[src/rtl/vend_control_fsm.sv]
// ---------------------------------------------------------------------------
// vend_control_fsm
//
// Transaction controller for the vending machine. It tracks product
// selection, coin credit and the result display. It feeds the 4-digit display
// driver (state code, credit, product ID) and pulses the dispense/change/reject
// mechanism.
//
// Parameters
//   HOLD_CYCLES    : clocks a result state (success / invalid ID / invalid
//                    value) stays on the display before returning to wait
//   TIMEOUT_CYCLES : idle clocks tolerated in the coin state before an
//                    automatic cancel with refund
//   AVAIL_MASK     : bit {row,col} set means that product slot is stocked
//
// Ports
//   clk, rst_n                 : clock, asynchronous active-low reset
//   key_valid, key_row, key_col: keypad key pulse and its position
//   confirm, cancel            : user confirm / abort pulses
//   coin_25, coin_50, coin_100 : coin acceptor pulses (1, 2, 4 units)
//   state                      : display code (000 wait ... 101 invalid value)
//   val_tot                    : credit in R$0.25 units, 0..8
//   row, col                   : latched product ID
//   dispense                   : one-cycle product release pulse
//   change_val, change_pulse   : change amount, valid during the pulse
//   coin_reject                : one-cycle pulse returning the current coin
// ---------------------------------------------------------------------------
module vend_control_fsm #(
    parameter int          HOLD_CYCLES    = 50_000_000,
    parameter int          TIMEOUT_CYCLES = 500_000_000,
    parameter logic [15:0] AVAIL_MASK     = 16'h7FFF
) (
    input  logic       clk,
    input  logic       rst_n,
    input  logic       key_valid,
    input  logic [1:0] key_row,
    input  logic [1:0] key_col,
    input  logic       confirm,
    input  logic       cancel,
    input  logic       coin_25,
    input  logic       coin_50,
    input  logic       coin_100,
    output logic [2:0] state,
    output logic [3:0] val_tot,
    output logic [1:0] row,
    output logic [1:0] col,
    output logic       dispense,
    output logic [3:0] change_val,
    output logic       change_pulse,
    output logic       coin_reject
);

    // Counter widths follow the parameters; the guard keeps a 1-bit counter
    // legal when a parameter is 1.
    localparam int HW = (HOLD_CYCLES > 1) ? $clog2(HOLD_CYCLES) : 1;
    localparam int TW = (TIMEOUT_CYCLES > 1) ? $clog2(TIMEOUT_CYCLES) : 1;
    localparam logic [HW-1:0] HOLD_LAST = HW'(HOLD_CYCLES - 1);
    localparam logic [TW-1:0] TMO_LAST  = TW'(TIMEOUT_CYCLES - 1);

    // The encodings are the display codes, so the state register drives the
    // display port directly.
    typedef enum logic [2:0] {
        ST_WAIT    = 3'b000,
        ST_ID      = 3'b001,
        ST_COIN    = 3'b010,
        ST_SUCCESS = 3'b011,
        ST_INV_ID  = 3'b100,
        ST_INV_VAL = 3'b101
    } state_t;

    state_t          state_q, state_d;
    logic [3:0]      val_d, change_d;
    logic [1:0]      row_d, col_d;
    logic            dispense_d, change_pulse_d, reject_d;
    logic [HW-1:0]   hold_q, hold_d;
    logic [TW-1:0]   tmr_q, tmr_d;

    logic [3:0]      coin_units;
    logic            coin_any;
    logic [4:0]      sum;
    logic [3:0]      price;
    logic            key_ok;

    assign state = state_q;

    // Only one coin is accepted per cycle: the most valuable one wins.
    // sum is one bit wider so overflow past 8 units is visible.
    always_comb begin
        coin_units = 4'd0;
        if (coin_100)
            coin_units = 4'd4;
        else if (coin_50)
            coin_units = 4'd2;
        else if (coin_25)
            coin_units = 4'd1;
        coin_any = coin_25 | coin_50 | coin_100;
        sum      = {1'b0, val_tot} + {1'b0, coin_units};
        key_ok   = AVAIL_MASK[{key_row, key_col}];
    end

    // Price depends only on the latched row: 2, 4, 6 or 8 units.
    always_comb begin
        price = 4'd2;
        case (row)
            2'd0: price = 4'd2;
            2'd1: price = 4'd4;
            2'd2: price = 4'd6;
            2'd3: price = 4'd8;
            default: price = 4'd2;
        endcase
    end

    // Next-state and next-output logic. Pulses default low so each one lasts
    // a single cycle. Both timers default to zero, so they restart whenever
    // their state is entered.
    always_comb begin
        state_d        = state_q;
        val_d          = val_tot;
        row_d          = row;
        col_d          = col;
        dispense_d     = 1'b0;
        change_d       = 4'd0;
        change_pulse_d = 1'b0;
        reject_d       = 1'b0;
        hold_d         = '0;
        tmr_d          = '0;

        case (state_q)
            ST_WAIT: begin
                if (key_valid) begin
                    row_d   = key_row;
                    col_d   = key_col;
                    state_d = key_ok ? ST_ID : ST_INV_ID;
                end
            end

            ST_ID: begin
                if (cancel) begin
                    state_d = ST_WAIT;
                end else if (key_valid) begin
                    row_d   = key_row;
                    col_d   = key_col;
                    state_d = key_ok ? ST_ID : ST_INV_ID;
                end else if (confirm) begin
                    val_d   = 4'd0;
                    state_d = ST_COIN;
                end
            end

            ST_COIN: begin
                if (cancel) begin
                    reject_d       = coin_any;
                    change_d       = val_tot;
                    change_pulse_d = (val_tot != 4'd0);
                    val_d          = 4'd0;
                    state_d        = ST_WAIT;
                end else if (coin_any) begin
                    if (sum > 5'd8) begin
                        reject_d       = 1'b1;
                        change_d       = val_tot;
                        change_pulse_d = (val_tot != 4'd0);
                        state_d        = ST_INV_VAL;
                    end else if (sum >= {1'b0, price}) begin
                        val_d          = sum[3:0];
                        dispense_d     = 1'b1;
                        change_d       = sum[3:0] - price;
                        change_pulse_d = (sum[3:0] != price);
                        state_d        = ST_SUCCESS;
                    end else begin
                        val_d = sum[3:0];
                    end
                end else if (key_valid) begin
                    tmr_d = '0;
                end else if (tmr_q == TMO_LAST) begin
                    change_d       = val_tot;
                    change_pulse_d = (val_tot != 4'd0);
                    val_d          = 4'd0;
                    state_d        = ST_WAIT;
                end else begin
                    tmr_d = tmr_q + 1'b1;
                end
            end

            ST_SUCCESS, ST_INV_ID, ST_INV_VAL: begin
                if (hold_q == HOLD_LAST) begin
                    val_d   = 4'd0;
                    state_d = ST_WAIT;
                end else begin
                    hold_d = hold_q + 1'b1;
                end
            end

            default: begin
                val_d   = 4'd0;
                state_d = ST_WAIT;
            end
        endcase
    end

    // State and registered outputs. Reset drops any transaction in progress
    // without a refund.
    always_ff @(posedge clk or negedge rst_n) begin
        if (!rst_n) begin
            state_q      <= ST_WAIT;
            val_tot      <= 4'd0;
            row          <= 2'd0;
            col          <= 2'd0;
            dispense     <= 1'b0;
            change_val   <= 4'd0;
            change_pulse <= 1'b0;
            coin_reject  <= 1'b0;
            hold_q       <= '0;
            tmr_q        <= '0;
        end else begin
            state_q      <= state_d;
            val_tot      <= val_d;
            row          <= row_d;
            col          <= col_d;
            dispense     <= dispense_d;
            change_val   <= change_d;
            change_pulse <= change_pulse_d;
            coin_reject  <= reject_d;
            hold_q       <= hold_d;
            tmr_q        <= tmr_d;
        end
    end

endmodule

[config.mk]
export PLATFORM = asap7
export DESIGN_NAME = vend_control_fsm
export DESIGN_NICKNAME = d
export VERILOG_FILES = /design/src/rtl/vend_control_fsm.sv
export SDC_FILE = /design/constraint.sdc
export NUM_CORES = 1
export LEC_CHECK = 0
export ABC_AREA = 1
export BUFFER_PORTS_ARGS = -buffer_cell BUFx2_ASAP7_75t_R
export CORE_MARGIN = 1
export CORE_UTILIZATION = 40
export CORNER = WC
export CTS_CLUSTER_DIAMETER = 30
export DETAILED_ROUTE_END_ITERATION = 8
export SLEW_MARGIN = 30
export SYNTH_ARGS = -nofsm -noshare
export SYNTH_HDL_FRONTEND = slang
export SYNTH_SLANG_ARGS = --single-unit
export TNS_END_PERCENT = 30
[constraint.sdc]
# times in ps, capacitances in fF
create_clock -name clk -period 1020 [get_ports clk]
set_input_delay 0 -clock clk [delete_from_list [all_inputs] [get_ports clk]]
set_output_delay 0 -clock clk [all_outputs]
set_load 5 [all_outputs]
# == Word level (Yosys, flattened, before mapping) ==
# Memories as Yosys holds them, arrays and structs flattened.
# Index checks and enable logic that the tools add are counted.
# classes
bitwise_logic,3
muxes,64
n_addsub,4
n_lt_le_gt_ge,3
n_eq_ne,21
n_reduce_logical,8
# op_table
op,n
29-bit 2-to-1 mux,5
4-bit 2-to-1 mux,17
26-bit 2-to-1 mux,2
3-bit 2-to-1 mux,12
4-bit one-hot mux with 4 select lines,2
"29-bit by 1-bit adder with 29-bit output, second input constant",1
"29-bit equality test, second input constant",1
"26-bit by 1-bit adder with 26-bit output, second input constant",1
"26-bit equality test, second input constant",1
1-bit 2-to-1 mux,18
"4-bit != test, second input constant",4
3-bit one-hot mux with 4 select lines,1
2-bit 2-to-1 mux,5
"2-bit != test, second input constant",5
2-bit one-hot mux with 2 select lines,2
8-bit AND reduction,1
"3-bit by 2-bit equality test with 1-bit output, second input constant",2
"3-bit equality test, second input constant",2
6-bit AND reduction,1
4-bit by 4-bit adder with 5-bit output,1
5-bit by 4-bit >= comparator with 1-bit output,1
"5-bit by 4-bit > comparator with 1-bit output, second input constant",1
"4-bit by 5-bit < comparator with 1-bit output, second input constant",1
"5-bit != test, second input constant",1
other kinds (13),15
# totals
reg_bits,73
rom_bits,16
n_memories,1
inputBits,12
out_inout_bits,18
# mem_list
name,depth,word_bits,read_ports,rd_clocked_by_memory_dff,wr,line_no,source
(no name shown),16,1,1,0,0,98,"key_ok = AVAIL_MASK[{key_row, key_col}];"

# == Logic depth before layout (Yosys ltp) ==
# Gate-level depths: netlist of run 1.
# depth
word_depth,10
mapped_depth,13
mapped_depth_nobuf,13

# == Worst setup path after synthesis of run 1 ==
# Ideal clock, no wire load.
# synth_path
path_kind,reg-to-reg
start,register val_tot[0]
end,register state_q[2] (netlist: state[2])
path_stages_with_launch,13
slack_ps,388.5
arrival_time_ps,594.4
path_buffers,0
required_ps,982.9
path_cell_list,DFFASRHQNx1 -> INVx5 -> NAND3x2 -> FAx1 -> OR2x2 -> FAx1 -> NOR2x1 -> INVx1 -> OAI21x1 -> INVx2 -> NAND2x1 -> NAND3x1 -> NAND2x1
# synth_via
elab_chain_len,6
elab_cells_between_ends,9
cone_classes,add/sub (1); order compare (2); eq/ne (1); mux (4); reduce/logical (1)
# synth_rtl
item,line_no,source
from (decl),44,"output logic [3:0] val_tot,"
from (signal assigned),216,val_tot <= val_d;
4-bit by 4-bit adder with 5-bit output *,97,"sum = {1'b0, val_tot} + {1'b0, coin_units};"
5-bit by 4-bit > comparator with 1-bit output,158,if (sum > 5'd8) begin
3-bit 2-to-1 mux,158,
3-bit 2-to-1 mux,157,end else if (coin_any) begin
3-bit 2-to-1 mux,151,if (cancel) begin
3-bit one-hot mux with 4 select lines,128,case (state_q)
to (signal assigned),215,state_q <= state_d;
to (decl),71,"state_t state_q, state_d;"
# Mark *: on every way between the ends. The rest lies on a longest branch, timed or not.
# A chain may end at the register's enable or synchronous reset.

# == Worst setup path in the final report of run 1 ==
# layout_path
start,register val_tot[0]
end,register state_q[1] (netlist: state[1])
# Same word-level chain as after synthesis.

==> results.cfg, run 1 <==
[run_status]
status = finished, final reports clean

[die]
die_area_um2 = 219
die_h_um = 14.8
coreArea_um2 = 162
initial_core_util_pct = 40.5
pin_count = 30
rows = 47
die_width_um = 14.8

[clock_tree]
clkLatencyLatePin_ps = 93
cts_root_buffer = BUFx4
cts_buffers = 9
cts_buffer_depth = 2
cts_num_sinks = 73
clk_pin_slew_ps = 36
tritoncts = built
cts.htree.levels = 3

[synthesis]
synth_top_area_cell = DFFASRHQNx1
synth_most_common_cell = INVx1
synth_warnings = 1
synth_flop_cell = DFFASRHQNx1
synth-compound-area-share_pct = 14.4
synthSimpleGateAreaFrac_pct = 33.6
async_reset_ff_share_pct = 100
synth_commonest_cells = 88 x INVx1, 73 x DFFASRHQNx1, 64 x NAND2x1
synth_cell_type_count = 32
seq_area_frac_synth_pct = 42.3
synthAdderAreaFrac_pct = 0.935
synthTopCellsByArea = DFFASRHQNx1 42%, NAND2x1 8.6%, NOR2x1 7.6%
syn_area_per_cell_um2 = 0.132
synthXorXnorAreaFrac_pct = 1.47
netlist.area_leader.share_pct = 42.3
synth-seq-cells = 73
syn_inst = 497
synth_comb_area_leader = simple AND/OR/NAND/NOR gates
syn_area_um2 = 65.5

[placed_design]
placed_cells = 687
finalWeightedCongestion = 0.538
portBuffers = 29
pre_cts_ws_ps = 357
dp_hpwl_um = 851

[timing]
skew_ps = 6.47
whs_ps = 2.85
slew_viol_final = 0
hold_viol = 0
setup_viol = 0
post-route-period-util_pct = 65.8
max_freq_mhz = 1490
fin_ws_ps = 349
rsz0062_at_grt = no
finalSetupTns_ps = 0
relSlewSlack_pct = 37.5
worstMarginPinSlew_ps = 200
fin_crit_ps = 671

[min_path]
hold_class = in2reg

[global_routing]
grt_max_degree = 38
globalRouteOverflowTotal = 0
track_usage_pct = 6.83
grt_pass1_wl_mm = 1.90
grt_pass1_vias = 4198

[finish]
fin_util_pct = 47.1
fin_cells = 720
fillers = 847
final_nets = 637
diodes = 0
drive_gt1_share_pct = 19.6
syn_to_final_growth_pct = 16.3

[job]
maxCapViolCount = 0

[routing]
wirelength_m2_um = 464
drc = 0
postRouteAntennaNets = 0
avgViaCountPerCell = 6.14
top_layer_used = M5
wl_per_cell_um = 1.58
num_vias = 4423
drt-total-wl_mm = 1.14
m4_length_um = 65
drt-initial-drc-count = 84
firstDrtPassIters = 4
wl_m3_um = 571

[worst_setup_path]
crit_path_max_fanout = 5
required_ps = 1082
crit_type = reg2reg
ff2ff_setup_slack_ps = 349
cp-end-kind = flop
crit_path_start_kind = flop
worstPathArrival_ps = 733

[power_and_ir_drop]
p_leak_nw = 718
ir_drop_v = 0.000706
power_density_mw_per_mm2 = 2360
worst max-delay path, stage by stage, from the launching register on:
cell         delay (ps)
DFFASRHQNx1         117
INVx5                28
NAND3x2              46
FAx1                159
OR2x2                72
FAx1                 29
NOR2x1               22
INVx1                16
OAI21x1              34
INVx2                28
NAND2x1              42
NAND2x1              23
AOI21x1              19
final timing paths:
| kind | startpoint | endpoint | cells past startpoint |
|---|---|---|---|
| worst max-delay path | val_tot[0] | state[1] | 12 |
| worst min-delay path | cancel | state[1] | 6 |
| worst max register to register | val_tot[0] | state[1] | 12 |
| worst min register to register | hold_q[15] | hold_q[15] | 1 |
| max in group asynchronous | rst_n | tmr_q[2] | 4 |
| min in group asynchronous | rst_n | change_pulse | 4 |
routing by layer:
metal	track usage [%]	up-vias
M5	2.52	0
M6	0	0
M4	1.88	37
M1	-	1740
M2	15.2	2494
M3	13.8	152
M7	0	-
placed cells by master (no fill, tap or decap):
cell	count
AND2x2	23
NAND2x2	1
BUFx6f	1
AOI221x1	1
INVx3	3
INVx2	2
AOI211x1	2
OR4x1	3
NOR3x1	6
DFFASRHQNx1	73
AOI21x1	13
XNOR2x2	3
OR2x2	3
BUFx4f	1
AOI22x1	1
BUFx8	1
OA211x2	3
AND4x1	6
BUFx10	1
NOR2x2	2
AND3x1	43
XOR2x2	3
INVx1	88
OR3x1	6
TIEHIx1	73
BUFx4	9
INVx5	1
OAI21x1	33
AO21x1	19
FAx1	3
NOR2x1	57
NAND2x1	64
BUFx2	48
BUFx3	3
NAND3x1	12
NAND3x2	2
OA21x2	13
final cells by class:
cell class | instances | area (µm²) | area share, %
multi-input cells | 322 | 33.0 | 43.3
flip-flops and latches | 73 | 27.7 | 36.3
inverters | 92 | 4.14 | 5.44
repair buffers | 51 | 3.88 | 5.09
tie cells | 73 | 3.19 | 4.19
well taps | 94 | 2.74 | 3.60
clock buffers | 13 | 1.44 | 1.90
clock inverters | 2 | 0.146 | 0.191
flip-flops by register name, indices dropped and copies added (netlist names):
signal        cells
row               2
col               2
val_tot           4
tmr_q            29
hold_q           26
dispense          1
change_val        4
coin_reject       1
change_pulse      1
state             3
cell families (layout without fill, tap and decap cells):
| logic type | Yosys count | in the layout |
|---|---|---|
| buffers and inverters | 101 | 158 |
| and+or+nand+nor | 228 | 228 |
| xor gates and xnor gates | 6 | 6 |
| DFF | 73 | 73 |
| other | 1 | 73 |
| adders and majority gates | 3 | 3 |
| AOI/OAI and AO/OA | 85 | 85 |
through the flow:
stage | instance area [µm²] | power [mW]
global placement | 73.0 | 0.133
detailed placement | 73.2 | 0.135
CTS | 76.2 | 0.181
floorplan | 68.6 | 0.120
global route | 76.2 | 0.188
finish | 76.2 | 0.180
where the power goes:
group / internal, mW / switching [mW] / total [mW]
combinational: 0.0317 / 0.0521 / 0.0844
clock: 0.0203 / 0.0226 / 0.0429
sequential: 0.0467 / 0.00567 / 0.0525
what timing repair did:
item / in CTS / in global routing
gates resized for setup: 0 / 0
hold buffers: 18 / 0
hold endpoints to repair: 44 / 0
setup buffers: 0 / 0
Note: power is estimated with default switching activity, not from simulation.
==> inputs of run 2 (changes only) <==
==> constraint.sdc (replaced) <==
# times in ps, capacitances in fF
create_clock -name clk -period 690 [get_ports clk]
set_input_delay 0 -clock clk [delete_from_list [all_inputs] [get_ports clk]]
set_output_delay 0 -clock clk [all_outputs]
set_load 5 [all_outputs]
==> results.cfg, run 2 (same netlist as run 1, synthesis figures left out) <==
[finish]
final_nets = 644
layout.area.seq_um2 = 27.7
multiInputGateArea_um2 = 33.0
largest-register = tmr_q
fillers = 847
drive_gt1_share_pct = 20.7
syn_to_final_growth_pct = 17.6
final_cell_mix = 88 x INVx1, 73 x DFFASRHQNx1, 73 x TIEHIx1
fin_util_pct = 47.6
fin_area_um2 = 77.0
largest_register_ff_count = 29
reg_top3 = tmr_q: 29 flops, hold_q: 26 flops
diodes = 0
fin_cells = 728
layout_commonest_cell = INVx1

[worst_setup_path]
cp_slowest_cell = FAx1
r2r-end = state[1]
ff2ff_setup_slack_ps = 71
r2r_start = val_tot[0]
crit_type = reg2reg
worstPathArrival_ps = 682
critPathMaxStageDelay_ps = 119
r2r_cells = 12
crit_path_start_kind = flop
path_delay_family = simple AND/OR/NAND/NOR gates
path_cells = INVx5, NAND3x2, FAx1, OR2x2, FAx1, NOR2x1, INVx1, OAI21x1, INVx2, NAND2x1, NAND2x1, AOI21x1
crit_path_max_fanout = 5
cp_num_buf_inv = 3
required_ps = 753
cp-end-kind = flop

[global_routing]
use_m2_pct = 15.7
grt_pass1_vias = 4273
globalRouteOverflowTotal = 0
busiest_layer = M2
track_usage_pct = 6.91
grt_use_m4_pct = 2.07
grt_max_degree = 46
m3_usage_pct = 14.1
grt_pass1_wl_mm = 1.94

[timing]
setup_viol = 0
worstMarginPinSlew_ps = 192
post-route-period-util_pct = 89.7
finalSetupTns_ps = 0
slew_viol_final = 0
relSlewSlack_pct = 39.9
fin_ws_ps = 70.9
skew_ps = 6.73
whs_ps = 3.23
fin_crit_ps = 619
hold_viol = 0
rsz0062_at_grt = no
max_freq_mhz = 1620

[routing]
drt-total-wl_mm = 1.15
postRouteAntennaNets = 0
wl_m3_um = 586
num_vias = 4427
m4_length_um = 71
wirelength_m2_um = 471
wl_per_cell_um = 1.58
avgViaCountPerCell = 6.08
drt-initial-drc-count = 74
firstDrtPassIters = 2
drc = 0

[min_path]
min_delay_worst_endpoint = state[1]
hp-start = cancel
whs_path_depth = 6
hold_class = in2reg

[power_and_ir_drop]
p_leak_nw = 732
ir_drop_v = 0.00131
power.total_uw = 269
power_density_mw_per_mm2 = 3500

[clock_tree]
cts_num_sinks = 73
cts.htree.levels = 3
cts_resized = 0
cts_root_buffer = BUFx4
clk_pin_slew_ps = 38
tritoncts = built
cts_buffers = 9
clkLatencyLatePin_ps = 94
cts_buffer_depth = 2

[placed_design]
dp_hpwl_um = 860
placed_cells = 689
finalWeightedCongestion = 0.517
pre_cts_ws_ps = 79.7
placedInstanceArea_um2 = 73.3
portBuffers = 29

[run_status]
status = finished, final reports clean

[die]
die_width_um = 14.8
die_h_um = 14.8
coreArea_um2 = 162
pin_count = 30
initial_core_util_pct = 40.5
die_area_um2 = 219
rows = 47

[job]
maxCapViolCount = 0
## run 2: worst max path at each step
stage / start / endpoint / cells past startpoint
global placement: val_tot[2] / state[1] / 13
global route: val_tot[2] / state[1] / 13
finish: val_tot[0] / state[1] / 12
floorplan: val_tot[0] / state[2] / 12
detailed placement: val_tot[0] / state[1] / 12
CTS: val_tot[0] / state[1] / 12
## run 2: metal layers
metal | share of wire, % | vias to the layer above
M2 | 41 | 2493
M1 | - | 1756
M7 | 0 | -
M6 | 0 | 0
M3 | 51 | 146
M4 | 6.2 | 32
M5 | 1.8 | 0
## run 2: report_power, final
group,switching (mW),internal [mW]
clock network,0.0374,0.0308
logic,0.0771,0.0463
registers,0.00799,0.0689
total,0.122,0.146
## run 2: cell type report
cell class / count / share of cell area [%]
Clock buffer: 11 / 1.72
Clock inverter: 5 / 0.568
Inverter: 92 / 5.38
Multi-Input combinational cell: 322 / 42.8
Sequential cell: 73 / 35.9
Tap cell: 94 / 3.56
Tie cell: 73 / 4.15
Timing Repair Buffer: 58 / 5.87
## run 2: worst register-to-register path, stage delays in order, from the launching register on
cell	delay (ps)
DFFASRHQNx1	118
INVx5	29
NAND3x2	46
FAx1	119
OR2x2	62
FAx1	29
NOR2x1	22
INVx1	16
OAI21x1	35
INVx2	27
NAND2x1	42
NAND2x1	24
AOI21x1	20
## run 2: repair_timing
| action | in CTS | in global routing |
|---|---|---|
| hold buffers | 19 | 2 |
| hold endpoints to repair | 41 | 12 |
| setup buffers | 0 | 0 |
==> inputs of run 3 (changes only) <==
==> constraint.sdc (replaced) <==
# times in ps, capacitances in fF
create_clock -name clk -period 690 [get_ports clk]
set_input_delay 207 -clock clk [delete_from_list [all_inputs] [get_ports clk]]
set_output_delay 207 -clock clk [all_outputs]
set_load 5 [all_outputs]
==> results.cfg, run 3 (same netlist as run 1, synthesis figures left out) <==
[finish]
fin_cells = 707
layout_commonest_cell = INVx1
final_nets = 624
syn_to_final_growth_pct = 15.2
largest_register_ff_count = 29
largest-register = tmr_q
fin_area_um2 = 75.4
final_cell_mix = 88 x INVx1, 73 x DFFASRHQNx1, 73 x TIEHIx1
diodes = 0
drive_gt1_share_pct = 18.1
reg_top3 = tmr_q: 29 flops, hold_q: 26 flops

[clock_tree]
postCtsHoldBufs = 0
clkLatencyLatePin_ps = 93
post-cts-setup-buffer-count = 0
clk_pin_slew_ps = 34
cts_buffer_depth = 2
cts_num_sinks = 73
cts.htree.levels = 3
tritoncts = built
cts_buffers = 9
cts_root_buffer = BUFx4
cts_resized = 0

[routing]
drt-total-wl_mm = 1.12
wl_m3_um = 557
postRouteAntennaNets = 0
drc = 0
num_vias = 4333
wl_per_cell_um = 1.58
m4_length_um = 71
avgViaCountPerCell = 6.13
firstDrtPassIters = 3
drt-initial-drc-count = 108
wirelength_m2_um = 466

[die]
rows = 47
pin_count = 30
coreArea_um2 = 162
die_width_um = 14.8
die_h_um = 14.8
die_area_um2 = 219
initial_core_util_pct = 40.5

[timing]
max_freq_mhz = 1660
post-route-period-util_pct = 87.2
relSlewSlack_pct = 43.1
fin_crit_ps = 602
skew_ps = 6.40
worstMarginPinSlew_ps = 182
hold_viol = 0
setup_viol = 0
rsz0062_at_grt = no
slew_viol_final = 0

[worst_setup_path]
cp-end-kind = flop
worstPathArrival_ps = 663
cp_common_cell = INVx1
cp_slowest_cell = FAx1
crit_type = in2reg
required_ps = 751
crit_path_start_kind = input pin
critPathMaxStageDelay_ps = 81
crit_path_max_fanout = 4
path_cells = BUFx2, XNOR2x2, INVx1, NOR2x2, AOI21x1, FAx1, INVx1, NOR2x1, INVx1, OAI21x1, INVx2, NAND2x2, NAND3x1, NAND2x1

[placed_design]
portBuffers = 29
placed_cells = 692
placedInstanceArea_um2 = 73.6
dp_hpwl_um = 858
finalWeightedCongestion = 0.528

[global_routing]
grt_pass1_vias = 4149
track_usage_pct = 6.77
grt_max_degree = 39
globalRouteOverflowTotal = 0
grt_pass1_wl_mm = 1.89

[min_path]
hold_class = reg2reg

[power_and_ir_drop]
ir_drop_v = 0.00143
p_leak_nw = 710
power.total_uw = 267
power_density_mw_per_mm2 = 3540

[run_status]
status = finished, final reports clean

[job]
maxCapViolCount = 0
## run 3: cell types whose count changed in the layout (fill, tap and decap cells not counted), sizes merged
cell and change:
BUF -19, INV -2
## run 3: metrics by stage
stage | hold slack [ps] | TNS (ps) | worst slack [ps] | util [%]
global route | 89.5 | 0 | 78.9 | 46.6
detailed placement | 88.5 | -15.3 | -4.90 | 45.5
global placement | 86.9 | 0 | 6.58 | 45.5
floorplan | 84.2 | -20.8 | -4.64 | -
finish | 87.6 | 0 | 88.1 | 46.6
CTS | 88.0 | 0 | 96.2 | 46.6
## run 3: final timing paths
kind,startpoint,to,slack (ps),cells past startpoint
setup / recovery,coin_100,state[2],88,14
hold / removal,hold_q[15],hold_q[15],88,1
setup reg to reg,val_tot[1],state[2],104,13
hold reg to reg,hold_q[15],hold_q[15],88,1
max in group asynchronous,rst_n,tmr_q[18],412,2
min in group asynchronous,rst_n,hold_q[13],140,1
## run 3: worst max-delay path, delay by kind of cell
kind / cells / cell delay, ps
AOI/OAI and AO/OA: 2 / 65
xor gates and xnor gates: 1 / 62
and+or+nand+nor: 5 / 113
adders and majority gates: 1 / 81
buffers and inverters: 5 / 134
## run 3: where the power goes
part | total, mW | switching, mW | leakage [nW] | internal, mW
sequential | 0.0774 | 0.00832 | 136 | 0.0690
clock | 0.0688 | 0.0354 | 30.9 | 0.0333
combinational | 0.120 | 0.0762 | 543 | 0.0437
## run 3: area by class of cell
cell class	instances	area, µm²
fillers	821	86.3
repair buffers	38	2.89
clock buffers	12	1.50
multi-input cells	322	33.0
well taps	94	2.74
flip-flops and latches	73	27.7
clock inverters	3	0.262
inverters	92	4.14
tie cells	73	3.19
## run 3: layer usage
metal	GRT usage, %	vias to the layer above	part of all wire, %
M4	2.09	33	6.3
M3	13.1	155	50
M7	0	-	0
M6	0	0	0
M1	-	1714	-
M5	2.06	0	2.1
M2	15.9	2431	42
